[src/rtl/pid_pkg.sv]
// pid_pkg: shared widths, error sample type and saturation helpers for the PID steering stage
package pid_pkg;

    localparam int ERR_SAT_W = 10;
    localparam int INTEG_W   = 15;
    localparam int DSAT_W    = 7;
    localparam int SPD_W     = 12;

    typedef logic signed [ERR_SAT_W-1:0] err_t;

    // Clamp a signed value into the range of a w-bit signed number (result still 16 bits wide)
    function automatic logic signed [15:0] sat_signed(input logic signed [15:0] v, input int w);
        logic signed [15:0] hi;
        logic signed [15:0] lo;
        hi = 16'((1 << (w - 1)) - 1);
        lo = 16'(-(1 << (w - 1)));
        return (v > hi) ? hi : (v < lo) ? lo : v;
    endfunction

    // Clamp a 13-bit signed speed into the unsigned motor command range; negatives become 0
    function automatic logic [SPD_W-1:0] clip_unsigned(input logic signed [12:0] v);
        return (v < 13'sd0) ? '0 : (v > 13'sd4095) ? '1 : v[SPD_W-1:0];
    endfunction

endpackage

[src/rtl/pid_dterm.sv]
// pid_dterm: derivative path - sample history queue, difference against oldest sample, saturation and gain
module pid_dterm
    import pid_pkg::*;
#(
    parameter int         DEPTH   = 12,
    parameter logic [5:0] D_COEFF = 6'h0B
) (
    input  logic               clk,
    input  logic               rst_n,
    input  logic               upd,
    input  logic               clr,
    input  err_t               err_sat,
    output logic signed [12:0] d_term
);

    err_t                     q [DEPTH];
    logic signed [10:0]       d_diff;
    logic signed [DSAT_W-1:0] d_sat;

    assign d_diff = 11'(err_sat) - 11'(q[DEPTH-1]);
    assign d_sat  = DSAT_W'(sat_signed(16'(d_diff), DSAT_W));
    assign d_term = 13'(d_sat) * 13'($signed({1'b0, D_COEFF}));

    // Shift the newest error in on each update; go low empties the history back to zeros
    always_ff @(posedge clk or negedge rst_n) begin
        if (!rst_n) begin
            for (int i = 0; i < DEPTH; i++) q[i] <= '0;
        end else if (clr) begin
            for (int i = 0; i < DEPTH; i++) q[i] <= '0;
        end else if (upd) begin
            q[0] <= err_sat;
            for (int i = 1; i < DEPTH; i++) q[i] <= q[i-1];
        end
    end

endmodule

[src/rtl/pid_ctrl.sv]
// pid_ctrl: P+I+D steering correction around a ramped forward speed; PID_ANTIWINDUP_EN freezes the integrator after an output clip
module pid_ctrl
    import pid_pkg::*;
#(
    parameter logic [3:0]  P_COEFF       = 4'h6,
    parameter logic [5:0]  D_COEFF       = 6'h0B,
    parameter int          D_QUEUE_DEPTH = 12,
    parameter logic [11:0] MAX_FRWRD     = 12'h2A0,
    parameter logic [11:0] RAMP_STEP     = 12'h004
) (
    input  logic                    clk,
    input  logic                    rst_n,
    input  logic signed [15:0]      error,
    input  logic                    err_vld,
    input  logic                    go,
    output logic [SPD_W-1:0]        lft_spd,
    output logic [SPD_W-1:0]        rght_spd,
    output logic                    pid_vld
);

    logic                       upd;
    err_t                       err_sat;
    logic signed [13:0]         p_term;
    logic signed [INTEG_W-1:0]  integ;
    logic signed [INTEG_W-1:0]  integ_sum;
    logic                       integ_ovf;
    logic                       integ_hold;
    logic signed [8:0]          i_term;
    logic signed [12:0]         d_term;
    logic signed [14:0]         pid;
    logic signed [11:0]         corr;
    logic [12:0]                frwrd_sum;
    logic [SPD_W-1:0]           frwrd;
    logic [SPD_W-1:0]           frwrd_nxt;
    logic signed [12:0]         lft;
    logic signed [12:0]         rght;

    assign upd       = err_vld & go;
    assign err_sat   = ERR_SAT_W'(sat_signed(error, ERR_SAT_W));
    assign p_term    = 14'(err_sat) * 14'($signed({1'b0, P_COEFF}));
    assign integ_sum = integ + INTEG_W'(err_sat);
    assign integ_ovf = (integ[INTEG_W-1] == err_sat[ERR_SAT_W-1]) && (integ_sum[INTEG_W-1] != integ[INTEG_W-1]);
    assign i_term    = integ[14:6];
    assign pid       = 15'(p_term) + 15'(i_term) + 15'(d_term);
    assign corr      = 12'(pid >>> 3);
    assign frwrd_sum = 13'(frwrd) + 13'(RAMP_STEP);
    assign frwrd_nxt = (frwrd_sum > 13'(MAX_FRWRD)) ? MAX_FRWRD : frwrd_sum[SPD_W-1:0];
    assign lft       = $signed({1'b0, frwrd_nxt}) + 13'(corr);
    assign rght      = $signed({1'b0, frwrd_nxt}) - 13'(corr);

`ifdef PID_ANTIWINDUP_EN
    logic clip_flag;

    assign integ_hold = integ_ovf | clip_flag;

    // Remember whether the last update had to clip either motor command
    always_ff @(posedge clk or negedge rst_n) begin
        if (!rst_n) clip_flag <= 1'b0;
        else if (!go) clip_flag <= 1'b0;
        else if (err_vld) clip_flag <= (lft < 13'sd0) || (rght < 13'sd0) || (lft > 13'sd4095) || (rght > 13'sd4095);
    end
`else
    assign integ_hold = integ_ovf;
`endif

    pid_dterm #(
        .DEPTH   (D_QUEUE_DEPTH),
        .D_COEFF (D_COEFF)
    ) u_dterm (
        .clk     (clk),
        .rst_n   (rst_n),
        .upd     (upd),
        .clr     (!go),
        .err_sat (err_sat),
        .d_term  (d_term)
    );

    // Advance integrator and ramp and register speeds on each update; go low parks everything at zero
    always_ff @(posedge clk or negedge rst_n) begin
        if (!rst_n) begin
            integ    <= '0;
            frwrd    <= '0;
            lft_spd  <= '0;
            rght_spd <= '0;
            pid_vld  <= 1'b0;
        end else if (!go) begin
            integ    <= '0;
            frwrd    <= '0;
            lft_spd  <= '0;
            rght_spd <= '0;
            pid_vld  <= 1'b0;
        end else begin
            pid_vld <= err_vld;
            if (err_vld) begin
                if (!integ_hold) integ <= integ_sum;
                frwrd    <= frwrd_nxt;
                lft_spd  <= clip_unsigned(lft);
                rght_spd <= clip_unsigned(rght);
            end
        end
    end

endmodule

[config.mk]
export PLATFORM = ihp-sg13g2
export DESIGN_NAME = pid_ctrl
export DESIGN_NICKNAME = d
export VERILOG_FILES = /design/src/rtl/pid_pkg.sv /design/src/rtl/pid_dterm.sv /design/src/rtl/pid_ctrl.sv
export SDC_FILE = /design/constraint.sdc
export NUM_CORES = 1
export LEC_CHECK = 0
export ABC_CLOCK_PERIOD_IN_PS = 7110
export BUFFER_PORTS_ARGS = -buffer_cell sg13g2_buf_4
export CORE_ASPECT_RATIO = 1.5
export CORE_MARGIN = 17
export CORE_UTILIZATION = 58
export DETAILED_ROUTE_END_ITERATION = 8
export PLACE_DENSITY = 0.77
export SLEW_MARGIN = 40
export SYNTH_ARGS = -nofsm -noshare
export SYNTH_HDL_FRONTEND = slang
export SYNTH_SLANG_ARGS = --single-unit
[constraint.sdc]
create_clock -name clk -period 7.11 [get_ports clk]
set_input_delay 1.422 -clock clk [delete_from_list [all_inputs] [get_ports clk]]
set_output_delay 1.422 -clock clk [all_outputs]
set_load 0.02 [all_outputs]
; Word-level counts from Yosys, hierarchy flattened
; Cells that the tools add are included.
[classes]
mul = 2
bitwise = 1
n_reduce_logical = 2
mux = 21
n_eq_ne = 5
add_sub_neg = 7
magnitude_cmp = 9
[ops]
columns = cell, n
row1 = 2-to-1 mux 120 bit, 2
row2 = 2-to-1 mux 12 bit, 11
row3 = 2-to-1 mux 15 bit, 3
row4 = greater-than comparator 13 bit (second input constant), 2
row5 = less-than comparator 13 x 1 -> 1 bit (second input constant), 2
row6 = 2-to-1 mux 10 bit, 2
row7 = greater-than comparator 16 x 10 -> 1 bit (second input constant), 1
row8 = less-than comparator 16 x 10 -> 1 bit (second input constant), 1
row9 = adder 14 x 9 -> 15 bit, 1
row10 = adder 15 x 10 -> 15 bit, 1
row11 = adder 15 x 12 -> 15 bit, 1
row12 = 2-to-1 mux 7 bit, 2
row13 = adder 12 x 3 -> 13 bit (second input constant), 1
row14 = adder 13 x 12 -> 13 bit, 1
row15 = greater-than comparator 13 x 10 -> 1 bit (second input constant), 1
row16 = multiplier 10 x 3 -> 13 bit (second input constant), 1
row17 = subtractor 13 x 12 -> 13 bit, 1
row18 = multiplier 7 x 5 -> 12 bit (second input constant), 1
row19 = greater-than comparator 11 x 7 -> 1 bit (second input constant), 1
row20 = less-than comparator 11 x 7 -> 1 bit (second input constant), 1
row21 = subtractor 10 x 10 -> 11 bit, 1
row22 = != test 2 bit (second input constant), 2
row23 = != test 2 x 1 -> 1 bit (second input constant), 1
row24 = AND reduction 2 bit, 1
row25 = other kinds (5), 5
[word_totals]
elab_cells = 64
output_inout_bits = 25
regBits = 172
inputBits = 20

; Depth between registers and ports, before layout
; Gate-level depths: netlist of run 1.
[logic_depth]
word_depth = 15
mapped_depth = 42
mapped_depth_nobuf = 26

; By module
; From an unflattened synthesis of run 1, not the netlist that was laid out.
[unflattened]
cells_unflattened = 1735
hier_area_um2 = 23025.5
[modules_own_cells]
columns = module, n_inst, area_each_um2, cells_per_inst, seq_area_each_um2
row1 = pid_dterm, 1, 11984.0, 802, 5878.7
row2 = pid_ctrl, 1, 11041.6, 933, 2351.5

; Least setup slack after synthesis of run 1
; Ideal clock, no wire load.
[synth_timing]
path_type = in2reg
startpoint = input port error[13]
endpoint = register lft_spd[1]
arrival_time_ps = 5730
setup_ps = 122
path_stages = 40
path_buffers = 14
slack_ps = 1258
t_required_ps = 6988
cell_sequence = nor4_2 buf_8 nand3_1 buf_4 and2_1 buf_4 a22oi_1 buf_2 a221oi_1 buf_2 a221oi_1 xnor2_1 or2_1 buf_8 o21ai_1 buf_4 a221oi_1 o21ai_1 [... 4 more ...] o21ai_1 buf_4 nand4_1 and4_1 buf_4 buf_16 and3_1 o21ai_1 nand4_1 a221oi_1 or3_1 buf_8 nand2_2 a221oi_1 o21ai_1 o21ai_1 buf_4 o21ai_1
[synth_via]
elab_chain_len = 15
elab_cells_between_ends = 20
cone_classes = 4 x add/sub / 2 x mul / 6 x order compare / 8 x mux
[synth_rtl]
columns = element, line_no
row1 = "start, declared", pid_ctrl.sv:13  ; input logic signed [15:0] error,
row2 = less-than comparator 16 x 10 -> 1 bit, pid_pkg.sv:17  ; return (v > hi) ? hi : (v < lo) ? lo : v;
row3 = 2-to-1 mux 10 bit, pid_pkg.sv:17
row4 = 2-to-1 mux 10 bit (*), pid_pkg.sv:17
row5 = subtractor 10 x 10 -> 11 bit, pid_dterm.sv:20  ; assign d_diff = 11'(err_sat) - 11'(q[DEPTH-1]);
row6 = less-than comparator 11 x 7 -> 1 bit, pid_pkg.sv:17
row7 = 2-to-1 mux 7 bit (2 in a row), pid_pkg.sv:17
row8 = multiplier 7 x 5 -> 12 bit, pid_dterm.sv:22  ; assign d_term = 13'(d_sat) * 13'($signed({1'b0, D_COEFF}));
row9 = adder 15 x 12 -> 15 bit (*), pid_ctrl.sv:44  ; assign pid = 15'(p_term) + 15'(i_term) + 15'(d_term);
row10 = adder 13 x 12 -> 13 bit (*), pid_ctrl.sv:48  ; assign lft = $signed({1'b0, frwrd_nxt}) + 13'(corr);
row11 = greater-than comparator 13 bit, pid_pkg.sv:22  ; return (v < 13'sd0) ? '0 : (v > 13'sd4095) ? '1 : v[SPD_W-1:0];
row12 = 2-to-1 mux 12 bit, pid_pkg.sv:22
row13 = 2-to-1 mux 12 bit (*), pid_pkg.sv:22
row14 = 2-to-1 mux 12 bit (*), pid_ctrl.sv:94  ; if (err_vld) begin
row15 = 2-to-1 mux 12 bit (*), pid_ctrl.sv:86  ; end else if (!go) begin
row16 = "end signal, assigned", pid_ctrl.sv:97  ; lft_spd <= clip_unsigned(lft);
row17 = "end, declared", pid_ctrl.sv:16  ; output logic [SPD_W-1:0] lft_spd,
; Every way passes the cells marked *; elsewhere a longest branch is shown, timed or not. The select of a mux whose other input is x is not followed.
; A chain may end at the register's enable or synchronous reset.

; Worst setup path in the final report of run 1
[layout_timing]
startpoint = input port error[13]
endpoint = register lft_spd[3]
; The elaborated chain is that of the path after synthesis.

==> results.sh, run 1 <==
export IMPL_dp_final_hpwl_um=41600
export IMPL_core_area_sq_um=43000
export IMPL_startpoint_type="input pin"
export IMPL_antenna_found_initial=0
export IMPL_rrSetupSlack_ns=1.78
export IMPL_postCtsSetupBuffers=0
export IMPL_well_tap_count=0
export IMPL_drt_pass1_iter_count=5
export IMPL_yosysWarnings=1
export IMPL_synth_cells=1968
export IMPL_worst_pin_slew_ns=0.493
export IMPL_first_global_vias=12919
export IMPL_yosys_area_top_type="dfrbpq_1"
export IMPL_yosysUniqueCellTypes=38
export IMPL_crit_fanout=8
export IMPL_r2r_start="u_dterm.q[0]$_DFFE_PN0P_"
export IMPL_drive_above_1_share_pct=5.40
export IMPL_htreeDepth=5
export IMPL_ys_flop_type="dfrbpq_1"
export IMPL_drt_iter0_drc=1321
export IMPL_critPathKind="input pin to flop"
export IMPL_netlist_area_sq_um=25300
export IMPL_worstPathArrival_ns=6.88
export IMPL_p_leak_nw=1160
export IMPL_cp_end_kind="flop"
export IMPL_num_nets_final=2034
export IMPL_hold_path_cell_count=2
export IMPL_via_count=14162
export IMPL_worst_ep_required_time_ns=7.36
export IMPL_ioPinCount=45
export IMPL_rsz0062_at_grt="false"
export IMPL_clock_path_buffers=3
export IMPL_finClkSkew_ns=0.0165
export IMPL_ir_worst_vdd_uv=2210
export IMPL_areaGrowthSynthToFinish_pct=5.46
export IMPL_finalHoldViolCount=0
export IMPL_ys_seq_area_share_pct=32.5
export IMPL_wl_per_cell_um=25.7
export IMPL_drv_fanout=1
export IMPL_antenna_cells=0
export IMPL_die_h_um=290
export IMPL_wl_um=52000
export IMPL_yosys_top_cells_count="nand2_1, a21oi_1, dfrbpq_1"
export IMPL_fp_row_count=67
export IMPL_regToRegEndpoint="lft_spd[3]$_DFFE_PN0P_"
export IMPL_cts_buffers=49
export IMPL_violations="max-fanout violations"
export IMPL_worstHoldStart="rght_spd[4]$_DFFE_PN0P_"
export IMPL_totalPowerFinal_mw=3.33
export IMPL_slowest_delay_ns=0.43
export IMPL_period_minus_slack_ns=6.63
export IMPL_clock_latency_ns=0.38
export IMPL_portBuffers=42
export IMPL_drc_errors=0
export IMPL_vias_per_cell=7.01
export IMPL_synth_area_leaders="dfrbpq_1, nand2_1, a21oi_1"
export IMPL_fin_ws_ns=0.481
export IMPL_fin_tns_setup_ns=0
export IMPL_setup_viol=0
export IMPL_cts_tree="built"
export IMPL_max_freq_mhz=151
export IMPL_max_cap_violations=0
export IMPL_cts_sinks=168
export IMPL_gp_congestion=0.496
export IMPL_avgSynthCellArea_sq_um=12.9
export IMPL_cts_root_buf="buf_8"
export IMPL_ys_seq_elements=168
export IMPL_r2r_cells=31
export IMPL_synth_most_common_cell="nand2_1"
export IMPL_place_ws_ns=0.169
export IMPL_grt_pass1_wl_um=83000
export IMPL_die_w_um=205
export IMPL_cts_resized_gates=0
export IMPL_cpMostUsedCell="buf_1"
export IMPL_holdCritPathClass="flop to flop"
export IMPL_grtUsageTotal_pct=11.5
export IMPL_status="complete, but fails checks"
export IMPL_cpMaxStageDelayCell="a221oi_1"
export IMPL_p_per_area_nw_per_um2=125
export IMPL_overflow=0
export IMPL_start_util_pct=58.8
export IMPL_ant_nets=0
export IMPL_grt_max_degree=17
export IMPL_clkSlewWorstSetupHoldPaths_ns=0.03
export IMPL_finalCritPeriodShare_pct=93.2
export IMPL_whs_endpoint="rght_spd[4]$_DFFE_PN0P_"
export IMPL_cts_hold_buffers=0
export IMPL_die_area_sq_um=59300
export IMPL_slew_headroom_pct=80.4
export IMPL_netlist_area_leader_share_pct=32.5
export IMPL_finalMaxSlewViolations=0
==> cells in the final DEF, fill, tap and decap left out, types with 28 or more instances in the layout <==
cell | synthesis | routed
xnor2_1 | 83 | 83
a21o_1 | 47 | 47
nand2b_1 | 35 | 35
a22oi_1 | 40 | 40
nand4_1 | 53 | 53
buf_8 | 6 | 33
dfrbpq_1 | 168 | 168
inv_1 | 40 | 48
o21ai_1 | 145 | 145
nand2_1 | 368 | 368
xor2_1 | 28 | 28
nor2_1 | 111 | 111
a21oi_1 | 204 | 204
and2_1 | 50 | 50
buf_4 | 28 | 42
buf_1 | 161 | 200
nand3_1 | 83 | 83
nor3_1 | 53 | 53
a221oi_1 | 38 | 38
==> final cells by class <==
cell class	count	area, sq um
fillers	2289	16300
multi-input cells	1509	14600
flip-flops and latches	168	8230
repair buffers	243	2070
clock buffers	49	1500
inverters	41	225
clock inverters	8	43.5
tie cells	2	14.5
==> per-layer routing <==
metal	vias up	share of wire, %	routed length [um]	global-route usage (%)
Metal4	11	10	5450	1.43
Metal1	6937	-	-	-
Metal5	-	0.094	49	0
Metal2	6485	54	28300	32.9
Metal3	729	35	18200	14.0
==> metrics by stage <==
stage	hold WS, ns	cell area (sq um)	utilization, %	instances
finish	0.286	26700	62.0	2020
global route	0.290	26700	62.0	2020
CTS	0.276	26700	62.0	2020
detailed placement	0.279	25200	58.4	1963
global placement	0.275	25200	58.4	1963
floorplan	0.263	25300	-	1969
==> power breakdown <==
part,internal (mW),switching (mW)
clock network,0.670,0.315
logic,0.370,0.595
registers,1.35,0.0251
==> critical path, delay by kind of cell <==
family,cells,cell delay (ns)
buf+inv,7,1.19
xor+xnor,2,0.39
simple gates,12,2.17
mux,1,0.13
compound gates,10,1.55
==> kinds of logic (layout without fill, tap and decap cells) <==
| family | after synthesis | in the layout | synth area share [%] |
|---|---|---|---|
| XOR/XNOR | 111 | 111 | 6.36 |
| flip-flops | 168 | 168 | 32.5 |
| buffers and inverters | 290 | 341 | 9.75 |
| multiplexers | 19 | 19 | 1.44 |
| AND/OR/NAND/NOR | 903 | 903 | 31.0 |
| AO/OA/AOI/OAI | 476 | 476 | 18.9 |
| other | 1 | 2 | 0.0287 |
==> flip-flops by register name, summed over array words and instances (netlist names) <==
name       cells
rght_spd      11
integ         15
u_dterm.q    120
frwrd         10
pid_vld        1
lft_spd       11
==> worst max-delay path by stage <==
stage                         start                     end  slack [ns]  cells past startpoint
final                     error[13]  lft_spd[3]$_DFFE_PN0P_        0.48                     32
after floorplan           error[13]  lft_spd[1]$_DFFE_PN0P_        1.26                     40
after CTS                 error[12]  lft_spd[4]$_DFFE_PN0P_        0.57                     31
after global routing      error[12]  lft_spd[4]$_DFFE_PN0P_       0.006                     31
after detailed placement  error[12]  lft_spd[7]$_DFFE_PN0P_        0.17                     31
after global placement    error[13]  lft_spd[3]$_DFFE_PN0P_        0.31                     32
(Power assumes the default switching activity.)
==> run 2, diff against run 1 <==
--- a/config.mk
+++ b/config.mk
@@ -7,11 +7,13 @@
 export LEC_CHECK = 0
 export ABC_CLOCK_PERIOD_IN_PS = 7110
 export BUFFER_PORTS_ARGS = -buffer_cell sg13g2_buf_4
+export CELL_PAD_IN_SITES_DETAIL_PLACEMENT = 2
+export CELL_PAD_IN_SITES_GLOBAL_PLACEMENT = 2
 export CORE_ASPECT_RATIO = 1.5
 export CORE_MARGIN = 17
-export CORE_UTILIZATION = 58
+export CORE_UTILIZATION = 40
 export DETAILED_ROUTE_END_ITERATION = 8
-export PLACE_DENSITY = 0.77
+export PLACE_DENSITY = 0.83
 export SLEW_MARGIN = 40
 export SYNTH_ARGS = -nofsm -noshare
 export SYNTH_HDL_FRONTEND = slang
==> results.sh, run 2 (synthesis results as in run 1) <==
export IMPL_antenna_cells=0
export IMPL_r2r_start="u_dterm.q[0]$_DFFE_PN0P_"
export IMPL_grt_max_degree=17
export IMPL_cpLargestDelayFamily="simple AND/OR/NAND/NOR gates"
export IMPL_cpMostUsedCell="o21ai_1"
export IMPL_max_cap_violations=0
export IMPL_clock_path_buffers=3
export IMPL_worstPathArrival_ns=7.00
export IMPL_p_per_area_nw_per_um2=139
export IMPL_startpoint_type="input pin"
export IMPL_p_clk_share_pct=36.6
export IMPL_portBuffers=42
export IMPL_cts_buffers=49
export IMPL_clkSlewWorstSetupHoldPaths_ns=0.02
export IMPL_status="complete, but fails checks"
export IMPL_worst_pin_slew_ns=0.571
export IMPL_cts_sinks=168
export IMPL_clock_latency_ns=0.30
export IMPL_fp_row_count=81
export IMPL_wl_per_cell_um=34.6
export IMPL_antenna_found_initial=0
export IMPL_well_tap_count=0
export IMPL_holdCritPathClass="flop to flop"
export IMPL_via_count=14894
export IMPL_drive_above_1_share_pct=6.25
export IMPL_finalHoldViolCount=0
export IMPL_critPathBufInv=3
export IMPL_cts_root_buf="buf_16"
export IMPL_mostFrequentLayoutCells="nand2_1, buf_1, a21oi_1"
export IMPL_top_register="u_dterm.q"
export IMPL_htreeDepth=5
export IMPL_violations="max-fanout violations"
export IMPL_p_seq_share_pct=35.8
export IMPL_fillers=4279
export IMPL_period_minus_slack_ns=6.85
export IMPL_gp_congestion=0.471
export IMPL_worstHoldStart="lft_spd[3]$_DFFE_PN0P_"
export IMPL_cpMaxStageDelayCell="o21ai_1"
export IMPL_place_ws_ns=-0.0376
export IMPL_ant_nets=0
export IMPL_finClkSkew_ns=0.0119
export IMPL_cp_end_kind="flop"
export IMPL_p_sw_share_pct=28.9
export IMPL_ir_worst_vdd_uv=3070
export IMPL_reg_largest_list="u_dterm.q (120), integ (15)"
export IMPL_setup_viol=0
export IMPL_cts_tree="built"
export IMPL_overflow=0
export IMPL_slowest_delay_ns=0.32
export IMPL_start_util_pct=40.3
export IMPL_areaGrowthSynthToFinish_pct=9.75
export IMPL_first_global_vias=14747
export IMPL_finalMaxSlewViolations=0
export IMPL_grtUsageTotal_pct=11.3
export IMPL_finalCritPeriodShare_pct=96.3
export IMPL_largest_reg_flops=120
export IMPL_startpoint="error[13]"
export IMPL_dp_final_hpwl_um=52500
export IMPL_num_nets_final=2077
export IMPL_fin_ws_ns=0.263
export IMPL_ioPinCount=45
export IMPL_grt_pass1_wl_um=109000
export IMPL_p_leak_nw=2280
export IMPL_drt_iter0_drc=1100
export IMPL_die_h_um=342
export IMPL_rrSetupSlack_ns=1.51
export IMPL_p_int_mw=2.74
export IMPL_drt_pass1_iter_count=5
export IMPL_die_w_um=239
export IMPL_worst_ep_required_time_ns=7.26
export IMPL_crit_fanout=8
export IMPL_critPathKind="input pin to flop"
export IMPL_comb_power_share_pct=27.6
export IMPL_drc_errors=0
export IMPL_power_switching_mw=1.12
export IMPL_max_freq_mhz=146
export IMPL_layout_commonest_cell="nand2_1"
export IMPL_drv_fanout=1
export IMPL_slew_headroom_pct=77.2
export IMPL_hold_slack_ns=0.290
export IMPL_vias_per_cell=7.22
export IMPL_core_area_sq_um=62800
export IMPL_wl_um=71400
export IMPL_die_area_sq_um=81900
## run 2: repair_timing
action	4_1_cts	5_1_grt
endpoints found under the setup margin	0	21
hold buffers	0	0
setup buffers	0	29
gates resized for setup	0	5
hold endpoints to repair	0	0
## run 2: per-stage QoR
stage | instances | cell area, sq um | TNS [ns] | power (mW) | utilization (%)
after CTS | 2034 | 27500 | 0 | 3.84 | 43.9
final | 2063 | 27800 | 0 | 3.86 | 44.3
after global placement | 1977 | 25300 | 0 | 2.37 | 40.2
after global routing | 2063 | 27800 | -0.111 | 4.00 | 44.3
after detailed placement | 1977 | 25300 | -0.181 | 2.41 | 40.2
after floorplan | 1969 | 25300 | 0 | 2.13 | -
## run 2: path summary, 6_finish.rpt
check	end	cells after the start
worst max-delay path	rght_spd[6]$_DFFE_PN0P_	29
worst min-delay path	lft_spd[3]$_DFFE_PN0P_	2
worst max register to register	rght_spd[6]$_DFFE_PN0P_	30
worst min register to register	lft_spd[3]$_DFFE_PN0P_	2
max in group asynchronous	u_dterm.q[113]$_DFFE_PN0P_	5
min in group asynchronous	u_dterm.q[76]$_DFFE_PN0P_	1
## run 2: metal layers
layer   wire length [um]  up-vias  share of wire [%]  global-route usage, %
Metal3             23300      528                 33                   12.6
Metal1                 -     7029                  -                      -
Metal4              4540        7                6.4                   1.10
Metal2             43500     7330                 61                   34.2
Metal5                51        -              0.071                      0
## run 2: power by group through the flow
stage               Sequential (mW)  Combinational, mW  Clock [mW]
CTS                            1.38               1.05        1.41
global route                   1.39               1.16        1.45
detailed placement             1.39               1.02           0
floorplan                      1.40              0.734           0
finish                         1.38               1.06        1.41
global placement               1.39              0.978           0
## run 2: final cells by class
cell class	instances	area (sq um)	area share, %
clock inverters	8	43.5	0.157
inverters	41	225	0.810
tie cells	2	14.5	0.0522
multi-input cells	1509	14600	52.7
clock buffers	49	2220	8.00
repair buffers	286	2410	8.69
flip-flops and latches	168	8230	29.6
## run 2: worst min-delay path, cell delays in order (launching register included)
cell      delay, ns
dfrbpq_1       0.18
nand2_1        0.04
o21ai_1        0.04
==> run 3, diff against run 2 <==
--- a/config.mk
+++ b/config.mk
@@ -6,7 +6,7 @@
 export NUM_CORES = 1
 export LEC_CHECK = 0
 export ABC_CLOCK_PERIOD_IN_PS = 7110
-export BUFFER_PORTS_ARGS = -buffer_cell sg13g2_buf_4
+export BUFFER_PORTS_ARGS = -buffer_cell sg13g2_buf_2
 export CELL_PAD_IN_SITES_DETAIL_PLACEMENT = 2
 export CELL_PAD_IN_SITES_GLOBAL_PLACEMENT = 2
 export CORE_ASPECT_RATIO = 1.5
==> results.sh, run 3 (synthesis results as in run 1) <==
export IMPL_p_leak_nw=2290
export IMPL_comb_power_share_pct=27.9
export IMPL_drc_errors=0
export IMPL_overflow=0
export IMPL_dp_final_hpwl_um=53000
export IMPL_areaGrowthSynthToFinish_pct=8.78
export IMPL_worstPathArrival_ns=7.02
export IMPL_wl_per_cell_um=35.8
export IMPL_worst_pin_slew_ns=0.635
export IMPL_clock_path_buffers=3
export IMPL_p_sw_share_pct=29.3
export IMPL_slowest_delay_ns=0.29
export IMPL_antenna_cells=0
export IMPL_htreeDepth=5
export IMPL_antenna_found_initial=0
export IMPL_startpoint_type="input pin"
export IMPL_first_global_vias=14956
export IMPL_violations="max-fanout violations"
export IMPL_r2r_cells=32
export IMPL_p_clk_share_pct=36.5
export IMPL_vias_per_cell=7.31
export IMPL_fp_row_count=81
export IMPL_die_area_sq_um=81900
export IMPL_regArea_sq_um=8230
export IMPL_top_register="u_dterm.q"
export IMPL_hold_slack_ns=0.281
export IMPL_max_freq_mhz=146
export IMPL_crit_fanout=8
export IMPL_critPathKind="input pin to flop"
export IMPL_reg_largest_list="u_dterm.q (120), integ (15)"
export IMPL_period_minus_slack_ns=6.84
export IMPL_finalCritPeriodShare_pct=96.2
export IMPL_die_w_um=239
export IMPL_status="complete, but fails checks"
export IMPL_finalMaxSlewViolations=0
export IMPL_p_seq_share_pct=35.5
export IMPL_finalHoldViolCount=0
export IMPL_drive_above_1_share_pct=6.22
export IMPL_die_h_um=342
export IMPL_wl_metal2_um=44700
export IMPL_setup_viol=0
export IMPL_drt_iter0_drc=1066
export IMPL_num_nets_final=2072
export IMPL_ioPinCount=45
export IMPL_gp_congestion=0.482
export IMPL_holdCritPathClass="flop to flop"
export IMPL_grtUsageTotal_pct=11.8
export IMPL_grt_max_degree=17
export IMPL_worst_ep_required_time_ns=7.29
export IMPL_top_layer="Metal5"
export IMPL_via_count=15037
export IMPL_fillers=4279
export IMPL_power_switching_mw=1.14
export IMPL_ir_worst_vdd_uv=5100
export IMPL_clock_latency_ns=0.31
export IMPL_wl_um=73600
export IMPL_multi_input_area_sq_um=14600
export IMPL_drt_pass1_iter_count=5
export IMPL_cp_end_kind="flop"
export IMPL_finClkSkew_ns=0.0301
export IMPL_drv_fanout=1
export IMPL_cts_buffers=49
export IMPL_metal4RoutedLength_um=4590
export IMPL_core_area_sq_um=62800
export IMPL_layout_commonest_cell="nand2_1"
export IMPL_largest_reg_flops=120
export IMPL_portBuffers=42
export IMPL_cts_tree="built"
export IMPL_metal3_length_um=24300
export IMPL_cts_root_buf="buf_16"
export IMPL_mostFrequentLayoutCells="nand2_1, buf_1, a21oi_1"
export IMPL_hold_path_cell_count=2
export IMPL_cpMostUsedCell="o21ai_1"
export IMPL_ant_nets=0
export IMPL_start_util_pct=40.3
export IMPL_well_tap_count=0
export IMPL_cts_sinks=168
export IMPL_cpMaxStageDelayCell="o21ai_1"
export IMPL_clkSlewWorstSetupHoldPaths_ns=0.02
export IMPL_grt_pass1_wl_um=113000
export IMPL_totalPowerFinal_mw=3.88
export IMPL_max_cap_violations=0
export IMPL_slew_headroom_pct=74.7
export IMPL_p_per_area_nw_per_um2=141
export IMPL_p_int_mw=2.74
run 3: cell count changes in the layout (fill, tap and decap cells not counted), sizes merged:
| cell | previous run | this run |
|---|---|---|
| buf | 335 | 330 |
run 3: final timing paths:
check | slack [ns] | startpoint | endpoint
max | 0.27 | error[11] | lft_spd[5]$_DFFE_PN0P_
min | 0.28 | rght_spd[4]$_DFFE_PN0P_ | rght_spd[4]$_DFFE_PN0P_
max in group asynchronous | 4.56 | rst_n | integ[2]$_DFFE_PN0P_
min reg2reg | 0.28 | rght_spd[4]$_DFFE_PN0P_ | rght_spd[4]$_DFFE_PN0P_
min in group asynchronous | 1.37 | rst_n | u_dterm.q[55]$_DFFE_PN0P_
max reg2reg | 1.62 | u_dterm.q[4]$_DFFE_PN0P_ | lft_spd[5]$_DFFE_PN0P_
run 3: power groups by stage:
stage / Sequential (mW) / Combinational, mW / Clock (mW)
6_report: 1.38 / 1.09 / 1.42
3_3_place_gp: 1.39 / 0.990 / 0
4_1_cts: 1.38 / 1.07 / 1.42
2_1_floorplan: 1.40 / 0.734 / 0
3_5_place_dp: 1.39 / 1.04 / 0
5_1_grt: 1.38 / 1.18 / 1.47
run 3: worst max-delay path: cells and delay by family:
kind,cells,cell delay [ns]
xor+xnor,1,0.23
buf+inv,7,1.07
simple gates,12,1.99
compound gates,13,2.31
run 3: repair_timing:
action | in CTS | in global routing
hold buffers | 0 | 0
setup buffers | 0 | 8
resized for setup | 0 | 2
setup endpoints to repair | 0 | 22
run 3: final cells by class:
class | count | share of cell area, %
sequential | 168 | 29.9
inverter | 41 | 0.817
tie | 2 | 0.0527
clock inverter | 8 | 0.158
timing repair buffer | 281 | 7.93
clock buffer | 49 | 8.07
multi-input combinational | 1509 | 53.1
run 3: metal layers:
layer | vias to the layer above | global-route usage, %
Metal1 | 7024 | -
Metal2 | 7483 | 35.4
Metal3 | 528 | 13.2
Metal4 | 2 | 1.12
Metal5 | - | 0
run 3: stage by stage:
step | utilization (%) | cell area, sq um | worst slack, ns | instances | setup TNS, ns
floorplan | - | 25300 | 1.26 | 1969 | 0
global placement | 40.1 | 25200 | 0.162 | 1993 | 0
detailed placement | 40.1 | 25200 | -0.0560 | 1993 | -0.484
CTS | 43.7 | 27500 | 0.189 | 2050 | 0
global route | 43.9 | 27500 | -0.0162 | 2058 | -0.0382
finish | 43.9 | 27500 | 0.272 | 2058 | 0
